`config.mk`:
```
export PLATFORM = asap7
export DESIGN_NAME = cby_param_cfg_flat
export DESIGN_NICKNAME = d
export VERILOG_FILES = /design/src/rtl/cby_param_cfg_pkg.sv /design/src/rtl/cby_param_cfg_if.sv /design/src/rtl/cby_param_cfg_mux.sv /design/src/rtl/cby_param_cfg.sv /design/src/flat_wrapper.sv
export SDC_FILE = /design/constraint.sdc
export NUM_CORES = 1
export LEC_CHECK = 0
export BUFFER_PORTS_ARGS = -buffer_cell BUFx2_ASAP7_75t_R
export CAP_MARGIN = 30
export CORE_ASPECT_RATIO = 1.4
export CORE_MARGIN = 1
export CORE_UTILIZATION = 50
export CORNER = BC
export CTS_CLUSTER_DIAMETER = 30
export DETAILED_ROUTE_END_ITERATION = 10
export GPL_TIMING_DRIVEN = 0
export MAX_ROUTING_LAYER = M5
export PLACE_DENSITY_LB_ADDON = 0.05
export REMOVE_ABC_BUFFERS = 1
export SLEW_MARGIN = 20
export SYNTH_ARGS = -nofsm -noshare
export SYNTH_HDL_FRONTEND = slang
export SYNTH_SLANG_ARGS = --single-unit
```
`constraint.sdc`:
```
# times in ps, capacitances in fF
create_clock -name prog_clk -period 190 [get_ports prog_clk]
set_clock_uncertainty 15 [all_clocks]
set_input_delay 38 -clock prog_clk [delete_from_list [all_inputs] [get_ports prog_clk]]
set_output_delay 38 -clock prog_clk [all_outputs]
set_load 0.5 [all_outputs]
```
`src/rtl/cby_param_cfg_pkg.sv`:
```
// cby_param_pkg: shared controller state encoding and elaboration-time helpers
package cby_param_pkg;
   typedef enum logic [1:0] {EMPTY, SHIFTING, READY} state_e;
   function automatic int clog2(input int v);
      int r;
      r = 0;
      while ((1 << r) < v) r++;
      return r;
   endfunction
   function automatic int tap_index(input int p, input int j, input int step, input int width);
      return (p + (j / 2) * step) % width;
   endfunction
endpackage

```
`src/rtl/cby_param_cfg_if.sv`:
```
// cby_param_cfg_if: serial configuration chain and status of the connection block
interface cby_param_cfg_if;
   logic ccff_head;
   logic ccff_en;
   logic cfg_commit;
   logic ccff_tail;
   logic cfg_loaded;
   logic cfg_error;
   modport master (output ccff_head, ccff_en, cfg_commit, input ccff_tail, cfg_loaded, cfg_error);
   modport slave (input ccff_head, ccff_en, cfg_commit, output ccff_tail, cfg_loaded, cfg_error);
endinterface

```
`src/rtl/cby_param_cfg_mux.sv`:
```
// cby_param_mux: one ipin selector; out-of-range selects drive 0
module cby_param_mux #(
   parameter int MUX_SIZE = 6,
   parameter int SEL_W    = 3
) (
   input  logic [MUX_SIZE-1:0] in_i,
   input  logic [SEL_W-1:0]    sel_i,
   output logic                out_o
);
   assign out_o = ({1'b0, sel_i} < (SEL_W+1)'(MUX_SIZE)) ? in_i[sel_i] : 1'b0;
endmodule

```
`src/rtl/cby_param_cfg.sv`:
```
// cby_param_cfg: vertical connection block with double-buffered serial config
module cby_param_cfg
   import cby_param_pkg::*;
#(
   parameter int CHAN_WIDTH = 9,
   parameter int N_LEFT     = 2,
   parameter int N_RIGHT    = 3,
   parameter int MUX_SIZE   = 6,
   parameter int TAP_STEP   = 4,
   parameter int REG_IPIN   = 0
) (
   input  logic                  prog_clk,
   input  logic                  prog_reset,
   input  logic [CHAN_WIDTH-1:0] chany_bottom_in,
   input  logic [CHAN_WIDTH-1:0] chany_top_in,
   output logic [CHAN_WIDTH-1:0] chany_bottom_out,
   output logic [CHAN_WIDTH-1:0] chany_top_out,
   output logic [N_LEFT-1:0]     ipin_left,
   output logic [N_RIGHT-1:0]    ipin_right,
   cby_param_cfg_if.slave        cfg
);
   localparam int SEL_W    = clog2(MUX_SIZE);
   localparam int N_PIN    = N_LEFT + N_RIGHT;
   localparam int CFG_BITS = N_PIN * SEL_W;
   localparam int CNT_W    = clog2(CFG_BITS + 2);
   localparam logic [CNT_W-1:0] CNT_FULL = CNT_W'(CFG_BITS);
   localparam logic [CNT_W-1:0] CNT_SAT  = CNT_W'(CFG_BITS + 1);

   state_e              state_q, state_d;
   logic [CFG_BITS-1:0] shadow_q, shadow_d, active_q, active_d;
   logic [CNT_W-1:0]    cnt_q, cnt_d;
   logic                tail_q, tail_d, loaded_q, loaded_d, error_q, error_d;
   logic [N_PIN-1:0]    mux_out, pin_c, pin;

   assign chany_top_out    = chany_bottom_in;
   assign chany_bottom_out = chany_top_in;

   always_ff @(posedge prog_clk) begin
      if (prog_reset) begin
         state_q  <= EMPTY;
         shadow_q <= '0;
         active_q <= '0;
         cnt_q    <= '0;
         tail_q   <= 1'b0;
         loaded_q <= 1'b0;
         error_q  <= 1'b0;
      end else begin
         state_q  <= state_d;
         shadow_q <= shadow_d;
         active_q <= active_d;
         cnt_q    <= cnt_d;
         tail_q   <= tail_d;
         loaded_q <= loaded_d;
         error_q  <= error_d;
      end
   end

   // commit outranks shift; a bad commit falls back to whatever config was live
   always_comb begin
      state_d  = state_q;
      shadow_d = shadow_q;
      active_d = active_q;
      cnt_d    = cnt_q;
      tail_d   = tail_q;
      loaded_d = loaded_q;
      error_d  = error_q;
      if (cfg.cfg_commit) begin
         cnt_d = '0;
         if (cnt_q == CNT_FULL) begin
            active_d = shadow_q;
            loaded_d = 1'b1;
            error_d  = 1'b0;
            state_d  = READY;
         end else begin
            error_d = 1'b1;
            state_d = loaded_q ? READY : EMPTY;
         end
      end else if (cfg.ccff_en) begin
         shadow_d = {shadow_q[CFG_BITS-2:0], cfg.ccff_head};
         tail_d   = shadow_q[CFG_BITS-1];
         cnt_d    = (cnt_q == CNT_SAT) ? cnt_q : cnt_q + CNT_W'(1);
         state_d  = SHIFTING;
      end
   end

   assign cfg.ccff_tail  = tail_q;
   assign cfg.cfg_loaded = loaded_q;
   assign cfg.cfg_error  = error_q;

   for (genvar p = 0; p < N_PIN; p++) begin : g_pin
      logic [MUX_SIZE-1:0] mux_in;
      for (genvar j = 0; j < MUX_SIZE; j++) begin : g_in
         localparam int T = tap_index(p, j, TAP_STEP, CHAN_WIDTH);
         assign mux_in[j] = (j % 2 == 0) ? chany_bottom_in[T] : chany_top_in[T];
      end
      cby_param_mux #(.MUX_SIZE(MUX_SIZE), .SEL_W(SEL_W)) u_mux (
         .in_i  (mux_in),
         .sel_i (active_q[p*SEL_W +: SEL_W]),
         .out_o (mux_out[p])
      );
   end

   assign pin_c = {N_PIN{loaded_q}} & mux_out;

   if (REG_IPIN != 0) begin : g_reg
      logic [N_PIN-1:0] pin_q;
      always_ff @(posedge prog_clk) pin_q <= prog_reset ? '0 : pin_c;
      assign pin = pin_q;
   end else begin : g_comb
      assign pin = pin_c;
   end

   assign ipin_left  = pin[N_LEFT-1:0];
   assign ipin_right = pin[N_PIN-1:N_LEFT];
endmodule

```
`src/flat_wrapper.sv`:
```
// flat-port wrapper written by rule: the top's interface ports become plain ports
module cby_param_cfg_flat import cby_param_pkg::*;
#(
   parameter int CHAN_WIDTH = 9,
   parameter int N_LEFT     = 2,
   parameter int N_RIGHT    = 3,
   parameter int MUX_SIZE   = 6,
   parameter int TAP_STEP   = 4,
   parameter int REG_IPIN   = 0
)
  (prog_clk, prog_reset, chany_bottom_in, chany_top_in, chany_bottom_out, chany_top_out, ipin_left, ipin_right, cfg_ccff_head, cfg_ccff_en, cfg_cfg_commit, cfg_ccff_tail, cfg_cfg_loaded, cfg_cfg_error);
  cby_param_cfg_if cfg_i ();
  input  logic prog_clk;
  input  logic prog_reset;
  input  logic [CHAN_WIDTH-1:0] chany_bottom_in;
  input  logic [CHAN_WIDTH-1:0] chany_top_in;
  output logic [CHAN_WIDTH-1:0] chany_bottom_out;
  output logic [CHAN_WIDTH-1:0] chany_top_out;
  output logic [N_LEFT-1:0] ipin_left;
  output logic [N_RIGHT-1:0] ipin_right;
  input wire logic [$bits(cfg_i.ccff_head)-1:0] cfg_ccff_head;
  input wire logic [$bits(cfg_i.ccff_en)-1:0] cfg_ccff_en;
  input wire logic [$bits(cfg_i.cfg_commit)-1:0] cfg_cfg_commit;
  output wire logic [$bits(cfg_i.ccff_tail)-1:0] cfg_ccff_tail;
  output wire logic [$bits(cfg_i.cfg_loaded)-1:0] cfg_cfg_loaded;
  output wire logic [$bits(cfg_i.cfg_error)-1:0] cfg_cfg_error;
  assign cfg_i.ccff_head = cfg_ccff_head;
  assign cfg_i.ccff_en = cfg_ccff_en;
  assign cfg_i.cfg_commit = cfg_cfg_commit;
  assign cfg_ccff_tail = cfg_i.ccff_tail;
  assign cfg_cfg_loaded = cfg_i.cfg_loaded;
  assign cfg_cfg_error = cfg_i.cfg_error;
  cby_param_cfg #(.CHAN_WIDTH(CHAN_WIDTH), .N_LEFT(N_LEFT), .N_RIGHT(N_RIGHT), .MUX_SIZE(MUX_SIZE), .TAP_STEP(TAP_STEP), .REG_IPIN(REG_IPIN)) u_core (.prog_clk(prog_clk), .prog_reset(prog_reset), .chany_bottom_in(chany_bottom_in), .chany_top_in(chany_top_in), .chany_bottom_out(chany_bottom_out), .chany_top_out(chany_top_out), .ipin_left(ipin_left), .ipin_right(ipin_right), .cfg(cfg_i));
endmodule
```
==> results of run 1 <==
## per-layer routing
layer / share of wire [%] / global-route usage (%) / up-vias
M1: - / - / 866
M2: 36 / 14.3 / 1097
M3: 51 / 15.1 / 87
M4: 9.4 / 2.59 / 24
M5: 3.5 / 2.55 / 0
M6: 0 / - / 0
M7: 0 / - / -
## cell type report
class	instances	area, um2
Timing Repair Buffer	55	4.16
Sequential cell	38	11.2
Clock buffer	6	0.481
Fill cell	329	21.8
Tap cell	64	1.87
Multi-Input combinational cell	130	13.1
Inverter	45	1.98
## synth_stat cells
library cell,count
AND2x2_ASAP7_75t_R,7
AND3x1_ASAP7_75t_R,7
AO21x1_ASAP7_75t_R,6
AO32x1_ASAP7_75t_R,4
BUFx2_ASAP7_75t_R,25
BUFx3_ASAP7_75t_R,3
BUFx6f_ASAP7_75t_R,2
DFFHQNx1_ASAP7_75t_R,38
INVx1_ASAP7_75t_R,44
INVx2_ASAP7_75t_R,1
NAND2x1_ASAP7_75t_R,17
NAND2x2_ASAP7_75t_R,1
NOR2x1_ASAP7_75t_R,7
OA211x2_ASAP7_75t_R,42
OA21x2_ASAP7_75t_R,3
OAI21x1_ASAP7_75t_R,2
OR2x2_ASAP7_75t_R,1
OR3x1_ASAP7_75t_R,26
OR4x1_ASAP7_75t_R,3
OR4x2_ASAP7_75t_R,1
OR5x1_ASAP7_75t_R,1
XNOR2x2_ASAP7_75t_R,1
XOR2x2_ASAP7_75t_R,1
## cells by family (layout without fill, tap and decap cells)
family                 count (synthesis)  after routing  share of synthesized area (%)
buffers and inverters                 75            106                           15.3
AND/OR/NAND/NOR                       71             71                           22.3
flip-flops                            38             38                           38.8
AO/OA/AOI/OAI                         57             57                           22.5
XOR/XNOR                               2              2                           1.12
## worst max path at each step
stage                     cells past startpoint                         endpoint                             from  slack (ps)
after floorplan                               4  u_core.active_q[7]$_SDFFE_PP0P_     u_core.cnt_q[0]$_SDFFE_PP0P_           4
after global placement                        4  u_core.active_q[9]$_SDFFE_PP0P_                   cfg_cfg_commit         -10
after detailed placement                      4  u_core.active_q[9]$_SDFFE_PP0P_                   cfg_cfg_commit         -11
after CTS                                     5                     ipin_left[0]  u_core.active_q[1]$_SDFFE_PP0P_         -35
after global routing                          5                     ipin_left[0]  u_core.active_q[1]$_SDFFE_PP0P_         -41
final                                         5                     ipin_left[0]  u_core.active_q[1]$_SDFFE_PP0P_         -35
## flip-flops by register name (all words and copies together), names as in the netlist
name	flops
u_core.cnt_q	5
u_core.cfg.ccff_tail	1
u_core.active_q	15
u_core.shadow_q	15
u_core.cfg.cfg_loaded	1
u_core.cfg.cfg_error	1
## stage by stage
step,hold slack (ps),instance area (um2)
after floorplan,32.7,26.2
after global placement,35.3,31.6
after detailed placement,36.1,31.6
after CTS,6.62,32.8
after global routing,5.89,32.8
final,6.11,32.8
## placed cells by master, fill, tap and decap left out
cell / instances
NAND2x2_ASAP7_75t_R: 1
DFFHQNx2_ASAP7_75t_R: 6
BUFx2_ASAP7_75t_R: 50
AO32x1_ASAP7_75t_R: 4
OR3x1_ASAP7_75t_R: 26
AND3x1_ASAP7_75t_R: 7
AND2x2_ASAP7_75t_R: 7
OA211x2_ASAP7_75t_R: 42
OAI21x1_ASAP7_75t_R: 2
NAND2x1_ASAP7_75t_R: 17
OR4x2_ASAP7_75t_R: 1
NOR2x1_ASAP7_75t_R: 7
OR2x2_ASAP7_75t_R: 1
XNOR2x2_ASAP7_75t_R: 1
XOR2x2_ASAP7_75t_R: 1
DFFHQNx1_ASAP7_75t_R: 32
OA21x2_ASAP7_75t_R: 3
BUFx3_ASAP7_75t_R: 10
OR5x1_ASAP7_75t_R: 1
AO21x1_ASAP7_75t_R: 6
INVx2_ASAP7_75t_R: 1
INVx1_ASAP7_75t_R: 44
OR4x1_ASAP7_75t_R: 3
BUFx4f_ASAP7_75t_R: 1
## critical path, delay by kind of cell (launching register included)
family / cells / cell delay, ps
buf+inv: 1 / 13
simple gates: 3 / 44
flops: 1 / 51
compound gates: 1 / 26
## power groups by stage
stage / registers [W] / clock network (W) / logic (W)
6_report: 0.000313 / 0.000141 / 0.0000769
5_1_grt: 0.000314 / 0.000151 / 0.0000813
4_1_cts: 0.000313 / 0.000143 / 0.0000775
3_5_place_dp: 0.000325 / 0 / 0.0000765
3_3_place_gp: 0.000325 / 0 / 0.0000763
2_1_floorplan: 0.000325 / 0 / 0.0000451
## what timing repair did
item                                    in CTS  in global routing
hold buffers                                 0                  0
endpoints found under the setup margin      22                  6
pin swaps                                   16                  0
setup buffers                                7                  0
gates resized for setup                      8                  1
==> results.rst, run 1 <==
.. list-table::
   :header-rows: 1

   * - Metric
     - Value
   * - Clock-pin slew on the worst setup and hold paths
     - 24 ps
   * - Area growth from synthesis to layout
     - 14.8%
   * - Post-synthesis instance area
     - 28.6 um2
   * - Via count of the routed design
     - 2074
   * - Flops & latches, synth
     - 38
   * - Routed wire length on M3
     - 261 um
   * - Cell Chain, Critical Path
     - NAND2x1 -> OA211x2 -> OR4x1 -> NAND2x1 -> BUFx3
   * - Power density relative to cell area
     - 16200 nW/um2
   * - Number of antenna diodes
     - 0
   * - First-pass GRT wire length
     - 840 um
   * - First-pass iteration count of the detailed router
     - 4
   * - Worst-case setup slack after placement
     - -10.5 ps
   * - H-tree Lvls
     - 2
   * - Number of nets with antenna violations after detailed routing
     - 0
   * - Relative contribution of the clock network to total power
     - 26.6%
   * - Depth of the worst register-to-register path
     - 4
   * - TritonCTS clock tree
     - done
   * - Least-Margin Pin Slew
     - 125 ps
   * - Aggregate negative setup slack
     - -150 ps
   * - Post-synthesis average cell area
     - 0.118 um2
   * - Setup crit end kind
     - output pin
   * - Setup slack, reg-to-reg
     - 11 ps
   * - Standard cell core area
     - 54.6 um2
   * - Routability congestion estimate
     - 0.560
   * - DRC errors left
     - 0
   * - Average vias per placed instance
     - 6.14
   * - Delay contributed by the slowest stage of the critical path
     - 51 ps
   * - Final instance count without filler cells
     - 338
   * - Final slew viol count
     - 0
   * - Worst max-slew margin expressed relative to the limit
     - 60.9%
   * - Final setup margin
     - -34.7 ps
   * - Worst reg2reg path endpoint
     - u_core.active_q[13]$_SDFFE_PP0P_
   * - Util after Layout
     - 60.0%
   * - Number of port buffers
     - 48
   * - M4 WL post-DR
     - 48 um
   * - Total of warnings raised by yosys
     - 1
   * - Most Frequent Cell on Critical Path
     - NAND2x1_ASAP7_75t_R
   * - Run status
     - complete, but fails checks
   * - Critical register-to-register path startpoint
     - u_core.cnt_q[0]$_SDFFE_PP0P_
   * - Part of the total power dissipated in combinational logic
     - 14.5%
   * - Placed Instances
     - 325
   * - Total wire length
     - 513 um
   * - Hold Vio Cnt, Final
     - 0
   * - Clock latency on the worst-skew pair
     - 38 ps
   * - Number of I/O pins
     - 49
   * - Routed length per placed instance
     - 1.52 um
   * - M2 wire length
     - 185 um
   * - Switching share of total power
     - 25.1%
   * - Critical path class
     - flip-flop to output pin
   * - HPWL reported at the end of detailed placement
     - 384 um
   * - Total power draw
     - 0.000532 W
   * - Share of the clock period used by the worst path after layout
     - 118%
   * - CTS Buf Count
     - 5
   * - Starting Density
     - 52.3%
   * - Rows
     - 32
   * - Top achievable clock speed
     - 4.45 GHz
   * - Hold wc startpoint
     - prog_reset
   * - Share of total power in sequential cells
     - 58.9%
   * - Maximum number of pins on one net before global-route repair
     - 34
   * - Worst-path fanout max
     - 5
   * - Unrepaired setup endpoints after global routing
     - true
   * - Peak supply drop
     - 0.00380 V
   * - # setup viols final
     - 5
   * - Net Switching
     - 0.000133 W
   * - Fraction of final layout cells sized beyond drive strength 1
     - 45.6%
   * - Violated checks
     - negative setup slack
   * - Most area-consuming cells after synthesis
     - DFFHQNx1_ASAP7_75t_R 39%, OA211x2_ASAP7_75t_R 17%, OR3x1_ASAP7_75t_R 8.0%, INVx1_ASAP7_75t_R 6.7%, BUFx2_ASAP7_75t_R 6.4%
   * - Leftover overflow at the end of global routing
     - 0
   * - Sort of element at the start of the critical path
     - flip-flop
   * - Die width
     - 8.39 um
   * - Total Routing Usage GR
     - 9.28%
   * - Cell count after synthesis
     - 243
   * - Worst Hold Endpoint
     - u_core.cnt_q[3]$_SDFFE_PP0P_
   * - Number of stages on the worst hold path
     - 3
   * - TritonCTS sink count
     - 38
   * - Final Critical Period
     - 225 ps
   * - Area fraction of the dominant cell type after synthesis
     - 38.8%
   * - Via count of the first global-routing pass
     - 1973
   * - Int Pwr
     - 0.000398 W
   * - Fraction of the yosys area taken by sequential cells
     - 38.8%
   * - Die Outline Area
     - 91.8 um2
   * - Post-synthesis cell type count
     - 23
   * - Worst endpoint required time
     - 137 ps
   * - Clock tree buffer depth
     - 2
   * - Number of DRC markers after the initial detailed-route iteration
     - 56
   * - Data arrival, critical path
     - 172 ps
   * - Min-Delay Path Class
     - primary input to flip-flop
   * - Max-cap violations
     - 0
   * - Post-synth top area cell
     - DFFHQNx1_ASAP7_75t_R
   * - Critical path's slowest cell
     - DFFHQNx2_ASAP7_75t_R
   * - Cell leakage power
     - 21.2 nW
   * - Clock root cell
     - BUFx2_ASAP7_75t_R
   * - Die Span Y
     - 10.9 um
   * - Nets
     - 298
No activity file was read; power rests on OpenSTA's default activity.
==> inputs of run 2 (changes only) <==
--- a/config.mk
+++ b/config.mk
@@ -7,7 +7,6 @@
 export LEC_CHECK = 0
 export BUFFER_PORTS_ARGS = -buffer_cell BUFx2_ASAP7_75t_R
 export CAP_MARGIN = 30
-export CORE_ASPECT_RATIO = 1.4
 export CORE_MARGIN = 1
 export CORE_UTILIZATION = 50
 export CORNER = BC
==> constraint.sdc (replaced) <==
# times in ps, capacitances in fF
create_clock -name prog_clk -period 280 [get_ports prog_clk]
set_clock_uncertainty 15 [all_clocks]
set_input_delay 56 -clock prog_clk [delete_from_list [all_inputs] [get_ports prog_clk]]
set_output_delay 56 -clock prog_clk [all_outputs]
set_load 2 [all_outputs]
==> run 2 against run 1 <==
  * Critical path depth did not move
  * Via count rose by 0.14%
  * Largest power group unchanged
  * Sequential power fell by 32%
  * Critical path type unchanged
  * Utilization fell by 1.5 points
  * The run now ends clean
==> results.rst, run 2 (synthesized netlist as in run 1, its figures left out) <==
.. list-table::
   :header-rows: 1

   * - Metric
     - Value
   * - Run status
     - finished clean
   * - Tightest hold margin
     - 24.3 ps (+18.2 ps)
   * - Critical path's slowest cell
     - DFFHQNx1_ASAP7_75t_R
   * - Aggregate negative setup slack
     - 0 ps (+150 ps)
   * - Number of nets with antenna violations after detailed routing
     - 0 (unchanged)
   * - # setup viols final
     - 0 (-5)
   * - DRC errors left
     - 0 (unchanged)
   * - TritonCTS clock tree
     - done
   * - Sort of element at the start of the critical path
     - flip-flop
   * - Cell Chain, Critical Path
     - NAND2x1 -> OA211x2 -> NOR2x1 -> AO32x1 -> BUFx2
   * - Hold Vio Cnt, Final
     - 0 (unchanged)
   * - Unrepaired setup endpoints after global routing
     - false
   * - Largest registers in the final layout
     - u_core.active_q: 15 flops, u_core.shadow_q: 15 flops, u_core.cnt_q: 5 flops
   * - H-tree Lvls
     - 2 (unchanged)
   * - Clock tree buffer depth
     - 2 (unchanged)
   * - Delay contributed by the slowest stage of the critical path
     - 55 ps (+4 ps)
   * - Setup crit end kind
     - output pin
   * - Rows
     - 27 (-16%)
   * - Number of buffers inserted to repair setup after CTS
     - 0 (-7)
   * - Leftover overflow at the end of global routing
     - 0 (unchanged)
   * - Maximum number of pins on one net before global-route repair
     - 34 (unchanged)
   * - Number of DRC markers after the initial detailed-route iteration
     - 32 (-43%)
   * - Number of port buffers
     - 48 (unchanged)
   * - Clock-pin slew on the worst setup and hold paths
     - 25 ps (about the same)
   * - Net Switching
     - 0.0000978 W (-27%)
   * - Min-Delay Path Class
     - primary input to flip-flop
   * - Number of I/O pins
     - 49 (unchanged)
   * - Switching share of total power
     - 24.7% (-0.38 points)
   * - First-pass GRT wire length
     - 800 um (-4.8%)
   * - Filler cell count in the final layout
     - 333 (+1.2%)
   * - Worst-path fanout max
     - 6 (+1)
   * - Data arrival, critical path
     - 179 ps (+7 ps)
   * - Routed length per placed instance
     - 1.54 um (+1.4%)
   * - Worst endpoint required time
     - 209 ps (+72 ps)
   * - HPWL reported at the end of detailed placement
     - 370 um (-3.7%)
   * - Cell leakage power
     - 20.0 nW (-5.5%)
   * - Relative contribution of the clock network to total power
     - 32.5% (+5.9 points)
   * - Die width
     - 9.56 um (+14%)
   * - Final slew viol count
     - 0 (unchanged)
   * - Clock root cell
     - BUFx2_ASAP7_75t_R
   * - Nets
     - 291 (-2.3%)
   * - Fraction of final layout cells sized beyond drive strength 1
     - 42.4% (-3.2 points)
   * - Share of total power in sequential cells
     - 53.6% (-5.3 points)
   * - Number of antenna diodes
     - 0 (unchanged)
   * - Area growth from synthesis to layout
     - 12.2%
   * - Int Pwr
     - 0.000298 W (-25%)
   * - Clock latency on the worst-skew pair
     - 38 ps (about the same)
   * - M2 wire length
     - 207 um (+12%)
   * - Design area
     - 32.0 um2 (-2.2%)
   * - Area after DPL
     - 31.3 um2 (-0.92%)
   * - Via count of the first global-routing pass
     - 1840 (-6.7%)
   * - Starting Density
     - 52.2% (-0.13 points)
   * - Power density relative to cell area
     - 12400 nW/um2 (-24%)
   * - Via count of the routed design
     - 2077 (+0.14%)
   * - Kind of cell adding the most delay to the critical path
     - flip-flops
   * - Least-Margin Pin Slew
     - 128 ps (+2.79 ps)
   * - Share of the clock period used by the worst path after layout
     - 89.4%
   * - Standard cell core area
     - 54.7 um2 (+0.24%)
   * - Total power draw
     - 0.000396 W (-25%)
   * - Part of the total power dissipated in combinational logic
     - 13.9% (-0.6 points)
   * - Die Span Y
     - 9.56 um (-13%)
   * - Routability congestion estimate
     - 0.567 (+1.2%)
   * - Total Routing Usage GR
     - 8.87% (-0.40 points)
   * - First-pass iteration count of the detailed router
     - 4 (unchanged)
   * - Die Outline Area
     - 91.4 um2 (-0.45%)
   * - CTS Buf Count
     - 5 (unchanged)
   * - Leading cell type in the layout, fill and taps excluded
     - BUFx2_ASAP7_75t_R
   * - Max-cap violations
     - 0 (unchanged)
   * - Peak supply drop
     - 0.00271 V (-29%)
   * - Commonest cells after routing, fill and taps aside
     - 54 x BUFx2_ASAP7_75t_R, 44 x INVx1_ASAP7_75t_R, 42 x OA211x2_ASAP7_75t_R
   * - Final Critical Period
     - 250 ps
   * - Top achievable clock speed
     - 4.00 GHz
   * - Crit path buf inv count
     - 1 (unchanged)
   * - Post-cts sizing count
     - 0 (-8)
   * - Worst max-slew margin expressed relative to the limit
     - 60.1% (-0.87 points)
   * - Routed wire length on M3
     - 221 um (-15%)
   * - M4 WL post-DR
     - 49 um (+2.1%)
   * - # hold bufs at CTS
     - 0 (unchanged)
   * - TritonCTS sink count
     - 38 (unchanged)
   * - Util after Layout
     - 58.6% (-1.5 points)
   * - Total wire length
     - 497 um (-3.1%)
   * - Setup slack, reg-to-reg
     - 84 ps (+73 ps)
   * - Critical path class
     - flip-flop to output pin
   * - Average vias per placed instance
     - 6.43 (+4.8%)
## run 2: changes by cell type in the layout (fill, tap and decap cells not counted)
cell	change
BUFx12_ASAP7_75t_R	+1
BUFx2_ASAP7_75t_R	+4
BUFx3_ASAP7_75t_R	-10
DFFHQNx1_ASAP7_75t_R	+6
DFFHQNx2_ASAP7_75t_R	-6
## run 2: power by group through the flow
| stage | logic, W | clock network, W | registers, W |
|---|---|---|---|
| after floorplan | 0.0000310 | 0 | 0.000220 |
| after global placement | 0.0000553 | 0 | 0.000221 |
| after detailed placement | 0.0000553 | 0 | 0.000221 |
| after CTS | 0.0000554 | 0.000130 | 0.000212 |
| after global routing | 0.0000580 | 0.000135 | 0.000213 |
| final | 0.0000551 | 0.000129 | 0.000212 |
## run 2: worst register-to-register path: stages (launching register included)
cell and delay [ps]:
DFFHQNx1_ASAP7_75t_R 54, OR4x2_ASAP7_75t_R 52, NOR2x1_ASAP7_75t_R 38, OA211x2_ASAP7_75t_R 30
## run 2: cell type report
| cell class | count | area (um2) | area share (%) |
|---|---|---|---|
| Inverter | 45 | 1.98 | 6.19 |
| Clock buffer | 8 | 0.787 | 2.46 |
| Tap cell | 54 | 1.57 | 4.91 |
| Sequential cell | 38 | 11.1 | 34.6 |
| Multi-Input combinational cell | 130 | 13.1 | 40.9 |
| Timing Repair Buffer | 48 | 3.50 | 10.9 |
## run 2: final timing paths
path / startpoint / end / depth (start not counted)
max: u_core.active_q[11]$_SDFFE_PP0P_ / ipin_right[1] / 5
min: prog_reset / u_core.cnt_q[1]$_SDFFE_PP0P_ / 3
max reg2reg: u_core.cnt_q[0]$_SDFFE_PP0P_ / u_core.active_q[6]$_SDFFE_PP0P_ / 3
min reg2reg: u_core.shadow_q[13]$_SDFFE_PP0P_ / u_core.active_q[13]$_SDFFE_PP0P_ / 2
## run 2: through the flow
| stage | cells | setup WS [ps] |
|---|---|---|
| detailed placement | 315 | 55.3 |
| global placement | 315 | 55.9 |
| floorplan | 213 | 85.0 |
| CTS | 323 | 29.4 |
| finish | 323 | 29.8 |
| global route | 323 | 23.6 |
## run 2: routing by layer
layer  track usage, %  part of all wire, %
M5               2.16                  3.4
M3               12.6                   44
M6                  -                    0
M4               2.66                  9.9
M7                  -                    0
M2               15.9                   42
==> inputs of run 3 (changes only) <==
--- a/config.mk
+++ b/config.mk
@@ -5,7 +5,7 @@
 export SDC_FILE = /design/constraint.sdc
 export NUM_CORES = 1
 export LEC_CHECK = 0
-export BUFFER_PORTS_ARGS = -buffer_cell BUFx2_ASAP7_75t_R
+export BUFFER_PORTS_ARGS = -buffer_cell BUFx3_ASAP7_75t_R
 export CAP_MARGIN = 30
 export CORE_MARGIN = 1
 export CORE_UTILIZATION = 50
@@ -16,7 +16,6 @@
 export MAX_ROUTING_LAYER = M5
 export PLACE_DENSITY_LB_ADDON = 0.05
 export REMOVE_ABC_BUFFERS = 1
-export SLEW_MARGIN = 20
 export SYNTH_ARGS = -nofsm -noshare
 export SYNTH_HDL_FRONTEND = slang
 export SYNTH_SLANG_ARGS = --single-unit
==> constraint.sdc (replaced) <==
# times in ps, capacitances in fF
create_clock -name prog_clk -period 300 [get_ports prog_clk]
set_clock_uncertainty 15 [all_clocks]
set_input_delay 60 -clock prog_clk [delete_from_list [all_inputs] [get_ports prog_clk]]
set_output_delay 60 -clock prog_clk [all_outputs]
set_load 2 [all_outputs]
==> run 3 against run 2 <==
  * Clock power decreased by 8%
  * Highest routed layer unchanged
  * Final cell count did not move
  * Sequential cell count stayed put
  * Largest power group unchanged
  * Count of clock-buffer cells in the layout is the same
  * Global-route usage rose by 0.23 points
  * Largest cell class unchanged
==> results.rst, run 3 (synthesized netlist as in run 1, its figures left out) <==
.. list-table::
   :header-rows: 1

   * - Metric
     - Value
   * - Leading cell type in the layout, fill and taps excluded
     - BUFx3_ASAP7_75t_R
   * - Power density relative to cell area
     - 11400 nW/um2 (-7.6%)
   * - TritonCTS clock tree
     - done
   * - Fraction of final layout cells sized beyond drive strength 1
     - 42.4% (unchanged)
   * - Util after Layout
     - 59.8% (+1.3 points)
   * - Clock tree buffer depth
     - 2 (unchanged)
   * - Cell leakage power
     - 21.1 nW (+5.6%)
   * - Total Routing Usage GR
     - 9.11% (+0.23 points)
   * - Nets
     - 291 (unchanged)
   * - Number of buffers inserted to repair setup after CTS
     - 0 (unchanged)
   * - Die Outline Area
     - 91.4 um2 (unchanged)
   * - Commonest cells after routing, fill and taps aside
     - 48 x BUFx3_ASAP7_75t_R, 44 x INVx1_ASAP7_75t_R, 42 x OA211x2_ASAP7_75t_R
   * - Sort of element at the start of the critical path
     - flip-flop
   * - Post-cts sizing count
     - 0 (unchanged)
   * - Delay contributed by the slowest stage of the critical path
     - 48 ps (-7 ps)
   * - Number of antenna diodes
     - 0 (unchanged)
   * - Run status
     - finished clean
   * - Via count of the first global-routing pass
     - 1897 (+3.1%)
   * - Number of DRC markers after the initial detailed-route iteration
     - 64 (+100%)
   * - Area growth from synthesis to layout
     - 14.7%
   * - Critical path's slowest cell
     - DFFHQNx1_ASAP7_75t_R
   * - Number of port buffers
     - 48 (unchanged)
   * - Share of the clock period used by the worst path after layout
     - 83.6%
   * - Final slew viol count
     - 0 (unchanged)
   * - Worst endpoint required time
     - 225 ps (+16 ps)
   * - Crit path buf inv count
     - 2 (+1)
   * - # setup viols final
     - 0 (unchanged)
   * - Clock root cell
     - BUFx2_ASAP7_75t_R
   * - Die width
     - 9.56 um (unchanged)
   * - TritonCTS sink count
     - 38 (unchanged)
   * - Routed length per placed instance
     - 1.56 um (+1.6%)
   * - Die Span Y
     - 9.56 um (unchanged)
   * - Aggregate negative setup slack
     - 0 ps (unchanged)
   * - Setup crit end kind
     - output pin
   * - Clock-pin slew on the worst setup and hold paths
     - 25 ps (about the same)
   * - H-tree Lvls
     - 2 (unchanged)
   * - DRC errors left
     - 0 (unchanged)
   * - Largest registers in the final layout
     - u_core.active_q: 15 flops, u_core.shadow_q: 15 flops, u_core.cnt_q: 5 flops
   * - Starting Density
     - 52.2% (unchanged)
   * - CTS Buf Count
     - 5 (unchanged)
   * - # hold bufs at CTS
     - 0 (unchanged)
   * - Critical path class
     - flip-flop to output pin
   * - Max-cap violations
     - 0 (unchanged)
   * - Via count of the routed design
     - 2109 (+1.5%)
   * - Min-Delay Path Class
     - primary input to flip-flop
   * - Average vias per placed instance
     - 6.53 (+1.5%)
   * - Least-Margin Pin Slew
     - 131 ps (+3.11 ps)
   * - Unrepaired setup endpoints after global routing
     - false
   * - Hold Vio Cnt, Final
     - 0 (unchanged)
   * - Worst-path fanout max
     - 4 (-2)
   * - Data arrival, critical path
     - 176 ps (-3 ps)
   * - HPWL reported at the end of detailed placement
     - 375 um (+1.5%)
   * - First-pass iteration count of the detailed router
     - 3 (-1)
   * - Number of nets with antenna violations after detailed routing
     - 0 (unchanged)
   * - Leftover overflow at the end of global routing
     - 0 (unchanged)
   * - Clock latency on the worst-skew pair
     - 38 ps (about the same)
   * - Rows
     - 27 (unchanged)
   * - Total wire length
     - 505 um (+1.6%)
   * - Worst max-slew margin expressed relative to the limit
     - 59.1% (-0.97 points)
   * - Final Critical Period
     - 251 ps
   * - Cell Chain, Critical Path
     - INVx1 -> OA211x2 -> OR4x1 -> NAND2x1 -> BUFx3
   * - Peak supply drop
     - 0.00243 V (-11%)
   * - Maximum number of pins on one net before global-route repair
     - 34 (unchanged)
   * - Kind of cell adding the most delay to the critical path
     - flip-flops
   * - Total power draw
     - 0.000374 W (-5.6%)
   * - Top achievable clock speed
     - 3.99 GHz
   * - Routability congestion estimate
     - 0.560 (-1.2%)
   * - First-pass GRT wire length
     - 825 um (+3.1%)
   * - Standard cell core area
     - 54.7 um2 (unchanged)
   * - Number of I/O pins
     - 49 (unchanged)
## run 3: worst paths after layout
kind / start / endpoint / slack, ps / depth (start not counted)
worst min-delay path: prog_reset / u_core.cnt_q[1]$_SDFFE_PP0P_ / 28 / 3
worst max-delay path: u_core.active_q[0]$_SDFFE_PP0P_ / ipin_left[0] / 49 / 5
worst min register to register: u_core.shadow_q[13]$_SDFFE_PP0P_ / u_core.active_q[13]$_SDFFE_PP0P_ / 36 / 2
worst max register to register: u_core.cnt_q[0]$_SDFFE_PP0P_ / u_core.active_q[11]$_SDFFE_PP0P_ / 104 / 4
## run 3: routing by layer
| metal | vias to the layer above | GRT usage [%] | wire [um] |
|---|---|---|---|
| M7 | - | - | 0 |
| M6 | 0 | - | 0 |
| M5 | 0 | 2.16 | 16 |
| M4 | 24 | 2.71 | 51 |
| M3 | 122 | 12.8 | 225 |
| M2 | 1109 | 16.5 | 212 |
| M1 | 854 | - | - |
## run 3: through the flow
step | hold slack (ps) | worst slack, ps | instances | area (um2)
final | 28.0 | 49.3 | 323 | 32.7
after global placement | 35.6 | 71.2 | 315 | 32.0
after global routing | 27.5 | 40.0 | 323 | 32.7
after CTS | 27.8 | 47.8 | 323 | 32.7
after detailed placement | 36.6 | 71.2 | 315 | 32.0
after floorplan | 33.7 | 97.0 | 213 | 26.2
## run 3: worst reg2reg max path, stage by stage (launching register included)
cell	delay [ps]
DFFHQNx1_ASAP7_75t_R	54
OR4x2_ASAP7_75t_R	52
OR2x2_ASAP7_75t_R	36
NAND2x1_ASAP7_75t_R	11
OA211x2_ASAP7_75t_R	21
## run 3: report_power, final
part | switching [W] | internal (W)
Clock | 0.0000624 | 0.0000571
Sequential | 0.00000201 | 0.000196
Combinational | 0.0000268 | 0.0000294
## run 3: cell type report
type / count / area [um2]
clock buffers: 8 / 0.787
flip-flops and latches: 38 / 11.1
well taps: 54 / 1.57
repair buffers: 48 / 4.20
multi-input cells: 130 / 13.1
fillers: 318 / 22.0
inverters: 45 / 1.98
